## config.mk

```make
export PLATFORM = ihp-sg13g2
export DESIGN_NAME = alu_seq_flat
export DESIGN_NICKNAME = d
export VERILOG_FILES = /design/src/rtl/alu_seq_if.sv /design/src/rtl/alu_seq.sv /design/src/flat_wrapper.sv
export SDC_FILE = /design/constraint.sdc
export NUM_CORES = 1
export LEC_CHECK = 0
export ABC_AREA = 1
export BUFFER_PORTS_ARGS = -buffer_cell sg13g2_buf_2
export CORE_UTILIZATION = 45
export CTS_CLUSTER_SIZE = 8
export DETAILED_ROUTE_END_ITERATION = 7
export PLACE_DENSITY = 0.66
export SYNTH_ARGS = -nofsm -noshare
export SYNTH_HDL_FRONTEND = slang
export SYNTH_SLANG_ARGS = --single-unit
```

## constraint.sdc

```tcl
create_clock -name clk -period 2.2 [get_ports clk]
set_clock_uncertainty 0.05 [all_clocks]
set_input_delay 0.33 -clock clk [delete_from_list [all_inputs] [get_ports clk]]
set_output_delay 0.33 -clock clk [all_outputs]
set_load 0.02 [all_outputs]
```

## src/rtl/alu_seq_if.sv

```systemverilog
// Request/response bundle for alu_seq: operand/mode request with a ready/valid
// strobe, and the registered result, flags and status pulses coming back.
interface alu_seq_if #(
    parameter int WIDTH = 8
);
    logic             in_valid;
    logic             in_ready;
    logic [WIDTH-1:0] operand1;
    logic [WIDTH-1:0] operand2;
    logic [3:0]       mode;
    logic [WIDTH-1:0] out;
    logic [WIDTH-1:0] out_hi;
    logic             out_valid;
    logic [3:0]       flags;
    logic             flags_updated;
    logic             err;

    modport master (
        output in_valid, operand1, operand2, mode,
        input  in_ready, out, out_hi, out_valid, flags, flags_updated, err
    );

    modport slave (
        input  in_valid, operand1, operand2, mode,
        output in_ready, out, out_hi, out_valid, flags, flags_updated, err
    );
endinterface

```

## src/rtl/alu_seq.sv

```systemverilog
// Sequential ALU: single-cycle logic/arithmetic/shift ops plus an iterative
// shift-add multiplier that takes one partial-product bit per cycle.
module alu_seq #(
    parameter int WIDTH = 8
) (
    input  logic     clk,
    input  logic     rst_n,
    alu_seq_if.slave bus
);
    localparam logic [3:0] OP_ADD = 4'b0000;
    localparam logic [3:0] OP_SUB = 4'b0001;
    localparam logic [3:0] OP_AND = 4'b0010;
    localparam logic [3:0] OP_OR  = 4'b0011;
    localparam logic [3:0] OP_NOT = 4'b0100;
    localparam logic [3:0] OP_XOR = 4'b0101;
    localparam logic [3:0] OP_SHL = 4'b0110;
    localparam logic [3:0] OP_SHR = 4'b0111;
    localparam logic [3:0] OP_MUL = 4'b1000;

    localparam logic [WIDTH-1:0] LAST_STEP = WIDTH'(WIDTH - 1);
    localparam logic [WIDTH:0]   WIDTH_AMT = (WIDTH + 1)'(WIDTH);

    typedef enum logic {IDLE, MUL} state_t;

    state_t           state;
    logic [WIDTH-1:0] mcand;
    logic [WIDTH-1:0] acc_hi;
    logic [WIDTH-1:0] acc_lo;
    logic [WIDTH-1:0] step_cnt;

    logic [WIDTH-1:0] out_r;
    logic [WIDTH-1:0] out_hi_r;
    logic [3:0]       flags_r;
    logic             out_valid_r;
    logic             flags_updated_r;
    logic             err_r;

    logic             accept;
    logic [WIDTH-1:0] a;
    logic [WIDTH-1:0] b;
    logic [WIDTH-1:0] alu_res;
    logic             alu_c;
    logic             alu_v;
    logic             legal;
    logic             big_shift;
    logic [WIDTH:0]   sum;
    logic [WIDTH:0]   diff;
    logic [WIDTH:0]   shl_ext;
    logic [WIDTH:0]   shr_ext;
    logic [WIDTH:0]   step_sum;
    logic [WIDTH-1:0] next_hi;
    logic [WIDTH-1:0] next_lo;

    assign a      = bus.operand1;
    assign b      = bus.operand2;
    assign accept = bus.in_valid && bus.in_ready;

    assign bus.in_ready      = (state == IDLE);
    assign bus.out           = out_r;
    assign bus.out_hi        = out_hi_r;
    assign bus.flags         = flags_r;
    assign bus.out_valid     = out_valid_r;
    assign bus.flags_updated = flags_updated_r;
    assign bus.err           = err_r;

    // Shifts run one bit wider so the last bit shifted out lands in the extra position.
    always_comb begin
        alu_res   = '0;
        alu_c     = 1'b0;
        alu_v     = 1'b0;
        legal     = 1'b1;
        sum       = {1'b0, a} + {1'b0, b};
        diff      = {1'b0, a} - {1'b0, b};
        shl_ext   = {1'b0, a} << b;
        shr_ext   = {a, 1'b0} >> b;
        big_shift = ({1'b0, b} >= WIDTH_AMT);
        case (bus.mode)
            OP_ADD: begin
                alu_res = sum[WIDTH-1:0];
                alu_c   = sum[WIDTH];
                alu_v   = (a[WIDTH-1] == b[WIDTH-1]) && (sum[WIDTH-1] != a[WIDTH-1]);
            end
            OP_SUB: begin
                alu_res = diff[WIDTH-1:0];
                alu_c   = diff[WIDTH];
                alu_v   = (a[WIDTH-1] != b[WIDTH-1]) && (diff[WIDTH-1] != a[WIDTH-1]);
            end
            OP_AND: alu_res = a & b;
            OP_OR:  alu_res = a | b;
            OP_NOT: alu_res = ~a;
            OP_XOR: alu_res = a ^ b;
            OP_SHL: begin
                alu_res = big_shift ? '0 : shl_ext[WIDTH-1:0];
                alu_c   = !big_shift && shl_ext[WIDTH];
            end
            OP_SHR: begin
                alu_res = big_shift ? '0 : shr_ext[WIDTH:1];
                alu_c   = !big_shift && shr_ext[0];
            end
            OP_MUL: legal = 1'b1;
            default: legal = 1'b0;
        endcase
    end

    // One multiplier step: conditionally add the multiplicand, then shift {hi,lo} right.
    always_comb begin
        step_sum = {1'b0, acc_hi} + (acc_lo[0] ? {1'b0, mcand} : '0);
        next_hi  = step_sum[WIDTH:1];
        next_lo  = {step_sum[0], acc_lo[WIDTH-1:1]};
    end

    always_ff @(posedge clk or negedge rst_n) begin
        if (!rst_n) begin
            state           <= IDLE;
            mcand           <= '0;
            acc_hi          <= '0;
            acc_lo          <= '0;
            step_cnt        <= '0;
            out_r           <= '0;
            out_hi_r        <= '0;
            flags_r         <= '0;
            out_valid_r     <= 1'b0;
            flags_updated_r <= 1'b0;
            err_r           <= 1'b0;
        end else begin
            out_valid_r     <= 1'b0;
            flags_updated_r <= 1'b0;
            err_r           <= 1'b0;
            case (state)
                IDLE: begin
                    if (accept) begin
                        if (bus.mode == OP_MUL) begin
                            state    <= MUL;
                            mcand    <= a;
                            acc_hi   <= '0;
                            acc_lo   <= b;
                            step_cnt <= '0;
                        end else if (legal) begin
                            out_r           <= alu_res;
                            out_hi_r        <= '0;
                            flags_r         <= {alu_v, alu_res[WIDTH-1], (alu_res == '0), alu_c};
                            out_valid_r     <= 1'b1;
                            flags_updated_r <= 1'b1;
                        end else begin
                            out_r       <= '0;
                            out_hi_r    <= '0;
                            out_valid_r <= 1'b1;
                            err_r       <= 1'b1;
                        end
                    end
                end
                MUL: begin
                    acc_hi   <= next_hi;
                    acc_lo   <= next_lo;
                    step_cnt <= step_cnt + 1'b1;
                    if (step_cnt == LAST_STEP) begin
                        state           <= IDLE;
                        out_r           <= next_lo;
                        out_hi_r        <= next_hi;
                        flags_r         <= {1'b0, next_lo[WIDTH-1], (next_lo == '0), (next_hi != '0)};
                        out_valid_r     <= 1'b1;
                        flags_updated_r <= 1'b1;
                    end
                end
                default: state <= IDLE;
            endcase
        end
    end
endmodule

```

## src/flat_wrapper.sv

```systemverilog
// flat-port wrapper written by rule: the top's interface ports become plain ports
module alu_seq_flat 
#(
    parameter int WIDTH = 8
)
  (clk, rst_n, bus_in_valid, bus_operand1, bus_operand2, bus_mode, bus_in_ready, bus_out, bus_out_hi, bus_out_valid, bus_flags, bus_flags_updated, bus_err);
  alu_seq_if #(.WIDTH(WIDTH)) bus_i ();
  input  logic clk;
  input  logic rst_n;
  input wire logic [$bits(bus_i.in_valid)-1:0] bus_in_valid;
  input wire logic [$bits(bus_i.operand1)-1:0] bus_operand1;
  input wire logic [$bits(bus_i.operand2)-1:0] bus_operand2;
  input wire logic [$bits(bus_i.mode)-1:0] bus_mode;
  output wire logic [$bits(bus_i.in_ready)-1:0] bus_in_ready;
  output wire logic [$bits(bus_i.out)-1:0] bus_out;
  output wire logic [$bits(bus_i.out_hi)-1:0] bus_out_hi;
  output wire logic [$bits(bus_i.out_valid)-1:0] bus_out_valid;
  output wire logic [$bits(bus_i.flags)-1:0] bus_flags;
  output wire logic [$bits(bus_i.flags_updated)-1:0] bus_flags_updated;
  output wire logic [$bits(bus_i.err)-1:0] bus_err;
  assign bus_i.in_valid = bus_in_valid;
  assign bus_i.operand1 = bus_operand1;
  assign bus_i.operand2 = bus_operand2;
  assign bus_i.mode = bus_mode;
  assign bus_in_ready = bus_i.in_ready;
  assign bus_out = bus_i.out;
  assign bus_out_hi = bus_i.out_hi;
  assign bus_out_valid = bus_i.out_valid;
  assign bus_flags = bus_i.flags;
  assign bus_flags_updated = bus_i.flags_updated;
  assign bus_err = bus_i.err;
  alu_seq #(.WIDTH(WIDTH)) u_core (.clk(clk), .rst_n(rst_n), .bus(bus_i));
endmodule
```

==> results.yml, run 1 <==
run_status:
  status: "complete, no violations"
drt:
  drt_iter0_drc: 324
  first_pass_iters: 4
  antenna_left: 0
  vias: 4195
  avgViaCountPerCell: 6.28
  wl_per_cell_um: 23.9
  route.detailed.drc: 0
  routed_wirelength_um: 16000
placement:
  hpwl_um: 13000
  gp_congestion: 0.530
  placed_area_sq_um: 7860
  place_ws_ns: 0.180
  io_buffers: 46
sta:
  min_period_ns: 1.79
  worst_pin_slew_ns: 0.428
  finalSetupTns_ns: 0
  setup_slack_ns: 0.415
  rsz0062_at_grt: "no"
  relSlewSlack_pct: 82.9
  fmax_mhz: 560
  min_period_over_period_pct: 81.1
  final-hold-violation-count: 0
  setup_viol: 0
  timing.hold.ws_ns: 0.206
  drv_fanout: 0
  drv_slew: 0
critical_path:
  arrival_ns: 1.86
  r2r_end: "u_core.bus.flags[0]"
  criticalPathCategory: "input port to register"
  end_kind: "register"
  critPathCapture: "u_core.bus.flags[1]"
  crit_start: "bus_mode[3]"
  rr_startpoint: "u_core.acc_lo[0]"
  r2r_slack_ns: 0.48
  reg2reg_depth: 12
  critPathRequiredTime_ns: 2.28
  crit_path_start_kind: "input port"
  worstPathMaxFanout: 7
clocking:
  clk_latency_ns: 0.24
  cts_resized: 0
  clockBufferDepth: 2
  clockRootBuffer: "buf_4"
  cts_buffers: 9
  htree_levels: 3
  cts.sinks: 56
  clk_pin_slew_worst_paths_ns: 0.05
  cts_hold_buf: 0
  postCtsSetupRepairBufs: 0
  cts_tree: "done"
cells_and_area:
  final_area_sq_um: 7990
  area_delta_synth_final_pct: 7.99
  drive_gt1_share_pct: 13.6
  final_util_pct: 50.2
  final_nets: 693
  n_antenna_cell: 0
  nFillCells: 989
synthesis:
  synth_cells: 597
  synth.avg_cell_area_sq_um: 12.4
  yosys-top-cells-area: "dfrbpq_1 37%, nand2_1 10%, nand3_1 7.0%, a21oi_1 6.6%, o21ai_1 6.0%"
  synth_area_leader_cell: "dfrbpq_1"
  synth_commonest_cells: "102 x nand2_1, 73 x inv_1, 57 x nand3_1"
  synth_warnings: 1
  yosysSeqAreaShare_pct: 37.1
  synth_area_sq_um: 7400
  ys.flop_type: "dfrbpq_1"
  yosysUniqueCellTypes: 32
  yosysMostFrequentCell: "nand2_1"
  syn_nets: 620
  ys_ff_latch: 56
  yosys.area.top_type_share_pct: 37.1
die:
  taps: 0
  coreArea_sq_um: 15900
  initial_core_util_pct: 46.5
  die_w_um: 163
  die_height_um: 163
  row_count: 33
  dieArea_sq_um: 26600
  top_level_ports: 47
global_routing:
  grt_pass1_wl_um: 26100
  grt_overflow: 0
  grt_antenna_before_repair: 0
  grt_start_max_net_pins: 9
  grtUsageTotal_pct: 8.47
  grt_pass1_vias: 4201
power:
  powerDensity_nw_per_um2: 476
  peakVddDrop_mv: 9.95
  p_leak_uw: 0.524
flow_run:
  maxCapViolCount: 0
min_path:
  hold_path.class: "input port to register"
-- layout by cell type, fill, tap and decap left out --
cell | synthesis | layout
nand4_1 | 4 | 4
buf_4 | 0 | 10
o21ai_1 | 49 | 49
buf_2 | 5 | 46
xor2_1 | 4 | 4
nand2b_1 | 12 | 12
nand2_1 | 102 | 102
a21o_1 | 7 | 7
nor3_2 | 3 | 3
mux2_1 | 3 | 3
and3_1 | 3 | 3
a221oi_1 | 6 | 6
nor2_2 | 5 | 5
nand3_1 | 57 | 57
a21oi_1 | 54 | 54
nor2b_1 | 13 | 13
nor4_1 | 3 | 3
a21oi_2 | 1 | 1
buf_1 | 15 | 38
or4_1 | 2 | 2
or2_1 | 1 | 1
nand2_2 | 23 | 23
inv_2 | 2 | 2
nor3_1 | 14 | 14
and2_1 | 4 | 4
xnor2_1 | 4 | 4
inv_4 | 1 | 1
dfrbpq_1 | 56 | 56
a22oi_1 | 12 | 12
inv_1 | 73 | 73
nor2_1 | 56 | 56
-- worst max-delay path, stage by stage --
cell and delay, ns:
buf_2 0.09, nor2_2 0.11, nand3_1 0.24, nor2_1 0.30, inv_1 0.08, o21ai_1 0.09, inv_1 0.05, nand2_1 0.04
nand3_1 0.13, nand3_1 0.09, nor3_1 0.06, nand2_1 0.04, nor2_1 0.04, nand2_1 0.04, nor2b_1 0.04, nand2b_1 0.04
a21oi_1 0.06
-- sequential cells by signal, indices dropped and copies added, names as in the netlist --
| name | flops |
|---|---|
| u_core.acc_hi | 8 |
| u_core.bus.flags_updated | 1 |
| u_core.bus.err | 1 |
| u_core.bus.out | 8 |
| u_core.bus.out_hi | 8 |
| u_core.mcand | 8 |
| u_core.state | 1 |
| u_core.bus.out_valid | 1 |
| u_core.acc_lo | 8 |
| u_core.step_cnt | 8 |
| u_core.bus.flags | 4 |
-- layout make-up --
cell class              count  area [sq um]  share of cell area (%)
clock buffers               9           131                    1.63
flip-flops and latches     56          2740                    34.3
multi-input cells         442          3990                    49.9
repair buffers             85           708                    8.86
inverters                  76           423                    5.29
-- worst min-delay path by stage --
stage               slack [ns]                from            endpoint  depth (start not counted)
floorplan                 0.21  u_core.step_cnt[7]  u_core.step_cnt[7]                          1
global placement          0.23  u_core.step_cnt[7]  u_core.step_cnt[7]                          1
detailed placement        0.24  u_core.step_cnt[7]  u_core.step_cnt[7]                          1
CTS                       0.20        bus_in_valid      u_core.bus.err                          2
global route              0.18        bus_in_valid      u_core.bus.err                          2
finish                    0.21        bus_in_valid      u_core.bus.err                          2
-- per-stage QoR --
step | power, uW | instances
after floorplan | 3020 | 597
after CTS | 3830 | 668
final | 3800 | 668
after detailed placement | 3470 | 659
after global placement | 3430 | 659
after global routing | 4060 | 668
-- kinds of logic (layout without fill, tap and decap cells) --
kind of cell	Yosys count	count (layout)	share of synthesized area (%)
AO/OA/AOI/OAI	129	129	17.0
XOR/XNOR	8	8	1.57
buffers and inverters	99	170	9.05
flip-flops	56	56	37.1
multiplexers	3	3	0.736
AND/OR/NAND/NOR	302	302	34.6
-- routing by layer --
metal / share of wire, % / routed length [um] / track usage, %
Metal2: 51 / 8090 / 20.9
Metal4: 5.5 / 885 / 0.207
Metal5: 0.12 / 19 / 0
Metal3: 44 / 6970 / 13.5
-- power breakdown --
part	switching (uW)	internal, uW
Clock	209	151
Sequential	172	1990
Combinational	788	486
(Power assumes the default switching activity.)
==> run 2: changes to the inputs <==
- ABC_AREA: 1 -> 0
- PLACE_DENSITY: 0.66 -> 0.65
- clock period: 2.2 -> 1.8 ns (I/O delays scaled with it)
==> results.yml, run 2 <==
critical_path:
  worstPathMaxFanout: 8
  crit_path_start_kind: "input port"
  r2r_slack_ns: 0.21
  critPathRequiredTime_ns: 1.81
  cp_slowest_cell: "buf_1"
  end_kind: "register"
  criticalPathCategory: "input port to register"
  arrival_ns: 1.65
  critPathMaxStageDelay_ns: 0.18
  path_cells: "buf_2 -> buf_1 -> and3_1 -> and2_1 -> nor3_2 -> o21ai_1 -> a21oi_1 -> nor4_2 -> and4_1 -> a21o_1"
sta:
  timing.hold.ws_ns: 0.229
  min_period_ns: 1.63
  relSlewSlack_pct: 88.1
  setup_viol: 0
  drv_slew: 0
  finalSetupTns_ns: 0
  worst_pin_slew_ns: 0.299
  final-hold-violation-count: 0
  fmax_mhz: 613
  rsz0062_at_grt: "no"
  min_period_over_period_pct: 90.6
  drv_fanout: 0
die:
  initial_core_util_pct: 46.7
  die_height_um: 180
  dieArea_sq_um: 32300
  coreArea_sq_um: 20200
  taps: 0
  die_w_um: 180
  row_count: 37
  top_level_ports: 47
synthesis:
  ys_ff_latch: 56
  synth_warnings: 1
  ys.flop_type: "dfrbpq_1"
  yosysSeqAreaShare_pct: 29.1
  syn_nets: 709
  synth_cells: 686
  yosysUniqueCellTypes: 37
  synth.avg_cell_area_sq_um: 13.7
  synth_commonest_cells: "78 x o21ai_1, 67 x nand2_1, 56 x dfrbpq_1"
  yosys-top-cells-area: "dfrbpq_1 29%, o21ai_1 7.5%, mux2_1 6.7%, nand2_1 5.2%, a21oi_1 4.0%"
  yosys.area.top_type_share_pct: 29.1
  yosysMostFrequentCell: "o21ai_1"
  synth_area_sq_um: 9430
  synth_area_leader_cell: "dfrbpq_1"
global_routing:
  grtUsageTotal_pct: 8.90
  grt_overflow: 0
  grt_pass1_wl_um: 33700
  grt_pass1_vias: 5300
  grt_antenna_before_repair: 0
  grt_start_max_net_pins: 9
run_status:
  status: "complete, no violations"
cells_and_area:
  final_nets: 819
  n_antenna_cell: 0
  drive_gt1_share_pct: 11.6
  final_cell_mix: "98 x buf_1, 78 x o21ai_1, 67 x nand2_1"
  final_cells: 794
  final_common_cell: "buf_1"
  area_delta_synth_final_pct: 8.91
drt:
  drt_iter0_drc: 485
  vias: 5456
  routed_wirelength_um: 21200
  avgViaCountPerCell: 6.87
  wl_per_cell_um: 26.7
  dr_wl_metal4_um: 1050
  antenna_left: 0
  route.detailed.drc: 0
  route.layer.metal2.wl_um: 10500
  first_pass_iters: 6
  wl_metal3_um: 9670
clocking:
  clockRootBuffer: "buf_8"
  cts_buffers: 9
  cts_tree: "done"
  cts.sinks: 56
  clk_pin_slew_worst_paths_ns: 0.03
  clk_latency_ns: 0.18
  cts_resized: 0
  clockBufferDepth: 2
  htree_levels: 3
  cts_hold_buf: 0
power:
  peakVddDrop_mv: 5.63
  p_leak_uw: 0.664
  finalPower_uw: 4130
  powerDensity_nw_per_um2: 402
placement:
  hpwl_um: 17300
  io_buffers: 46
  numPlacedInstances: 784
  gp_congestion: 0.507
min_path:
  hold_path.class: "input port to async pin"
flow_run:
  maxCapViolCount: 0
## run 2: cell count changes after synthesis, sizes merged, moves of 12 or more
cell    previous run  this run
buf               23        63
and2               4        16
a21o               7        20
a21oi             55        43
mux2               3        35
o21ai             49        78
xnor2              4        17
a221oi             6        24
nand2            125        68
nand2b            12        24
inv               76        31
nand3             57        35
## run 2: cell type report
class,instances,area (sq um)
inverter,31,174
multi-input combinational,536,5740
clock buffer,9,212
sequential,56,2740
fill,1226,9940
timing repair buffer,162,1400
## run 2: cells by family after synthesis
family	after synthesis	share of synthesized area, %
compound gates	172	18.9
flops	56	29.1
buf+inv	94	10.0
simple gates	294	29.1
xor+xnor	32	4.93
mux	38	7.95
## run 2: stage by stage
step | worst slack [ns] | util (%) | instance area (sq um)
detailed placement | 0.0145 | 49.7 | 10100
finish | 0.169 | 50.8 | 10300
global route | 0.0625 | 50.8 | 10300
floorplan | 0.280 | - | 9430
CTS | 0.155 | 50.8 | 10300
global placement | 0.0234 | 49.7 | 10100
## run 2: worst max-delay path, delay by kind of cell
family	cells	cell delay (ns)
and+or+nand+nor	5	0.70
buffers and inverters	2	0.29
AOI/OAI and AO/OA	3	0.39
## run 2: per-layer routing
metal | GRT usage [%] | part of all wire, % | up-vias
Metal1 | - | - | 2683
Metal2 | 22.0 | 49 | 2535
Metal3 | 14.4 | 46 | 236
Metal4 | 0 | 5.0 | 2
Metal5 | 0 | 0.052 | -
## run 2: final timing paths
path / startpoint / endpoint / depth (start not counted)
worst max-delay path: bus_operand2[0] / u_core.bus.flags[1] / 10
worst min-delay path: rst_n / u_core.bus.out_hi[3] / 1
worst max register to register: u_core.acc_hi[0] / u_core.bus.out_hi[7] / 9
worst min register to register: u_core.bus.out[5] / u_core.bus.out[5] / 2
max in group asynchronous: rst_n / u_core.bus.out[4] / 3
min in group clk: bus_in_valid / u_core.bus.err / 3
## run 2: power breakdown
part / internal (uW) / switching [uW] / total (uW)
Combinational: 520 / 683 / 1200
Clock: 368 / 290 / 658
Sequential: 2090 / 180 / 2270
Total: 2980 / 1150 / 4130
## run 2: what timing repair did
action	in CTS	in global routing
endpoints found under the hold margin	0	0
setup buffers	0	1
setup endpoints to repair	0	3
==> run 3: changes to the inputs <==
- clock period: 1.8 -> 1.87 ns (I/O delays scaled with it)
==> results.yml, run 3 (synthesis gave the netlist of run 2 again) <==
run_status:
  status: "complete, no violations"
critical_path:
  critPathCapture: "u_core.bus.flags[1]"
  path_cells: "buf_2 -> buf_8 -> mux2_1 -> mux2_1 -> a21oi_1 -> o21ai_1 -> a221oi_1 -> and4_1 -> and4_1 -> a21o_1"
  reg2reg_depth: 8
  crit_path_start_kind: "input port"
  rr_startpoint: "u_core.acc_hi[0]"
  arrival_ns: 1.72
  worstPathMaxFanout: 7
  end_kind: "register"
  crit_start: "bus_operand2[0]"
  r2r_slack_ns: 0.21
  cp_slowest_cell: "a221oi_1"
  criticalPathCategory: "input port to register"
  r2r_end: "u_core.bus.out_hi[6]"
  critPathMaxStageDelay_ns: 0.25
  critPathRequiredTime_ns: 1.88
global_routing:
  grtUsageTotal_pct: 8.89
  grt_antenna_before_repair: 0
  grt_start_max_net_pins: 9
  grt_pass1_wl_um: 33700
  grt_overflow: 0
  grt_pass1_vias: 5293
cells_and_area:
  final_nets: 802
  final_cell_mix: "81 x buf_1, 78 x o21ai_1, 67 x nand2_1"
  final_area_sq_um: 10100
  final_common_cell: "buf_1"
  area_delta_synth_final_pct: 7.00
  n_antenna_cell: 0
  drive_gt1_share_pct: 11.8
  final_util_pct: 49.9
sta:
  drv_slew: 0
  worst_pin_slew_ns: 0.353
  final-hold-violation-count: 0
  finalSetupTns_ns: 0
  setup_viol: 0
  fmax_mhz: 583
  min_period_over_period_pct: 91.7
  min_period_ns: 1.71
  relSlewSlack_pct: 85.9
  rsz0062_at_grt: "no"
  drv_fanout: 0
clocking:
  clk_latency_ns: 0.17
  cts.sinks: 56
  clk_pin_slew_worst_paths_ns: 0.03
  cts_buffers: 9
  postCtsSetupRepairBufs: 0
  cts_hold_buf: 0
  htree_levels: 3
  clockBufferDepth: 2
  cts_resized: 0
  clockRootBuffer: "buf_8"
  cts_tree: "done"
die:
  row_count: 37
  dieArea_sq_um: 32300
  die_height_um: 180
  taps: 0
  coreArea_sq_um: 20200
  top_level_ports: 47
  die_w_um: 180
  initial_core_util_pct: 46.7
drt:
  routed_wirelength_um: 20900
  first_pass_iters: 4
  drt_iter0_drc: 380
  route.detailed.drc: 0
  vias: 5290
  avgViaCountPerCell: 6.81
  wl_per_cell_um: 26.9
  antenna_left: 0
power:
  powerDensity_nw_per_um2: 391
  p_leak_uw: 0.677
  peakVddDrop_mv: 8.61
min_path:
  hold_path.class: "register to register"
placement:
  gp_congestion: 0.559
  hpwl_um: 17200
  placed_area_sq_um: 9880
  io_buffers: 46
flow_run:
  maxCapViolCount: 0
-- run 3: cell count changes in the layout (fill, tap and decap cells not counted) --
| cell | change |
|---|---|
| buf_2 | +2 |
| buf_8 | -5 |
| buf_4 | +3 |
| buf_1 | -17 |
-- run 3: area by class of cell --
type | instances | area, sq um
clock buffer | 9 | 212
timing repair buffer | 145 | 1220
inverter | 31 | 174
sequential | 56 | 2740
fill | 1221 | 10100
multi-input combinational | 536 | 5740
-- run 3: how the worst min path moves through the flow --
stage	start	endpoint	slack [ns]	depth (start not counted)
final	u_core.bus.out_hi[2]	u_core.bus.out_hi[2]	0.23	2
after global routing	u_core.bus.out_hi[2]	u_core.bus.out_hi[2]	0.25	2
after CTS	u_core.bus.out_hi[4]	u_core.bus.out_hi[4]	0.24	2
after floorplan	u_core.step_cnt[4]	u_core.step_cnt[4]	0.23	2
after global placement	u_core.bus.out_hi[4]	u_core.bus.out_hi[4]	0.22	2
after detailed placement	u_core.bus.out_hi[4]	u_core.bus.out_hi[4]	0.23	2
-- run 3: where the power goes --
part / switching (uW) / internal [uW] / total [uW]
Sequential: 168 / 2010 / 2180
Combinational: 644 / 489 / 1130
Clock: 275 / 354 / 630
-- run 3: critical path: cells and delay by family --
kind                   cells  cell delay, ns
AO/OA/AOI/OAI              4            0.54
AND/OR/NAND/NOR            2            0.36
multiplexers               2            0.31
buffers and inverters      2            0.22
-- run 3: per-stage QoR --
step / cells / total power (uW) / hold slack, ns / setup slack (ns)
after floorplan: 686 / 3010 / 0.233 / 0.340
after global placement: 768 / 3290 / 0.223 / 0.0709
after detailed placement: 768 / 3320 / 0.226 / 0.00178
after CTS: 777 / 3960 / 0.235 / 0.190
after global routing: 777 / 4160 / 0.251 / 0.0519
final: 777 / 3940 / 0.231 / 0.155
-- run 3: per-layer routing --
layer / routed length, um / up-vias / part of all wire [%] / track usage [%]
Metal3: 9430 / 210 / 45 / 14.3
Metal5: 41 / - / 0.20 / 0
Metal4: 930 / 6 / 4.4 / 0.224
Metal1: - / 2649 / - / -
Metal2: 10500 / 2425 / 50 / 21.7
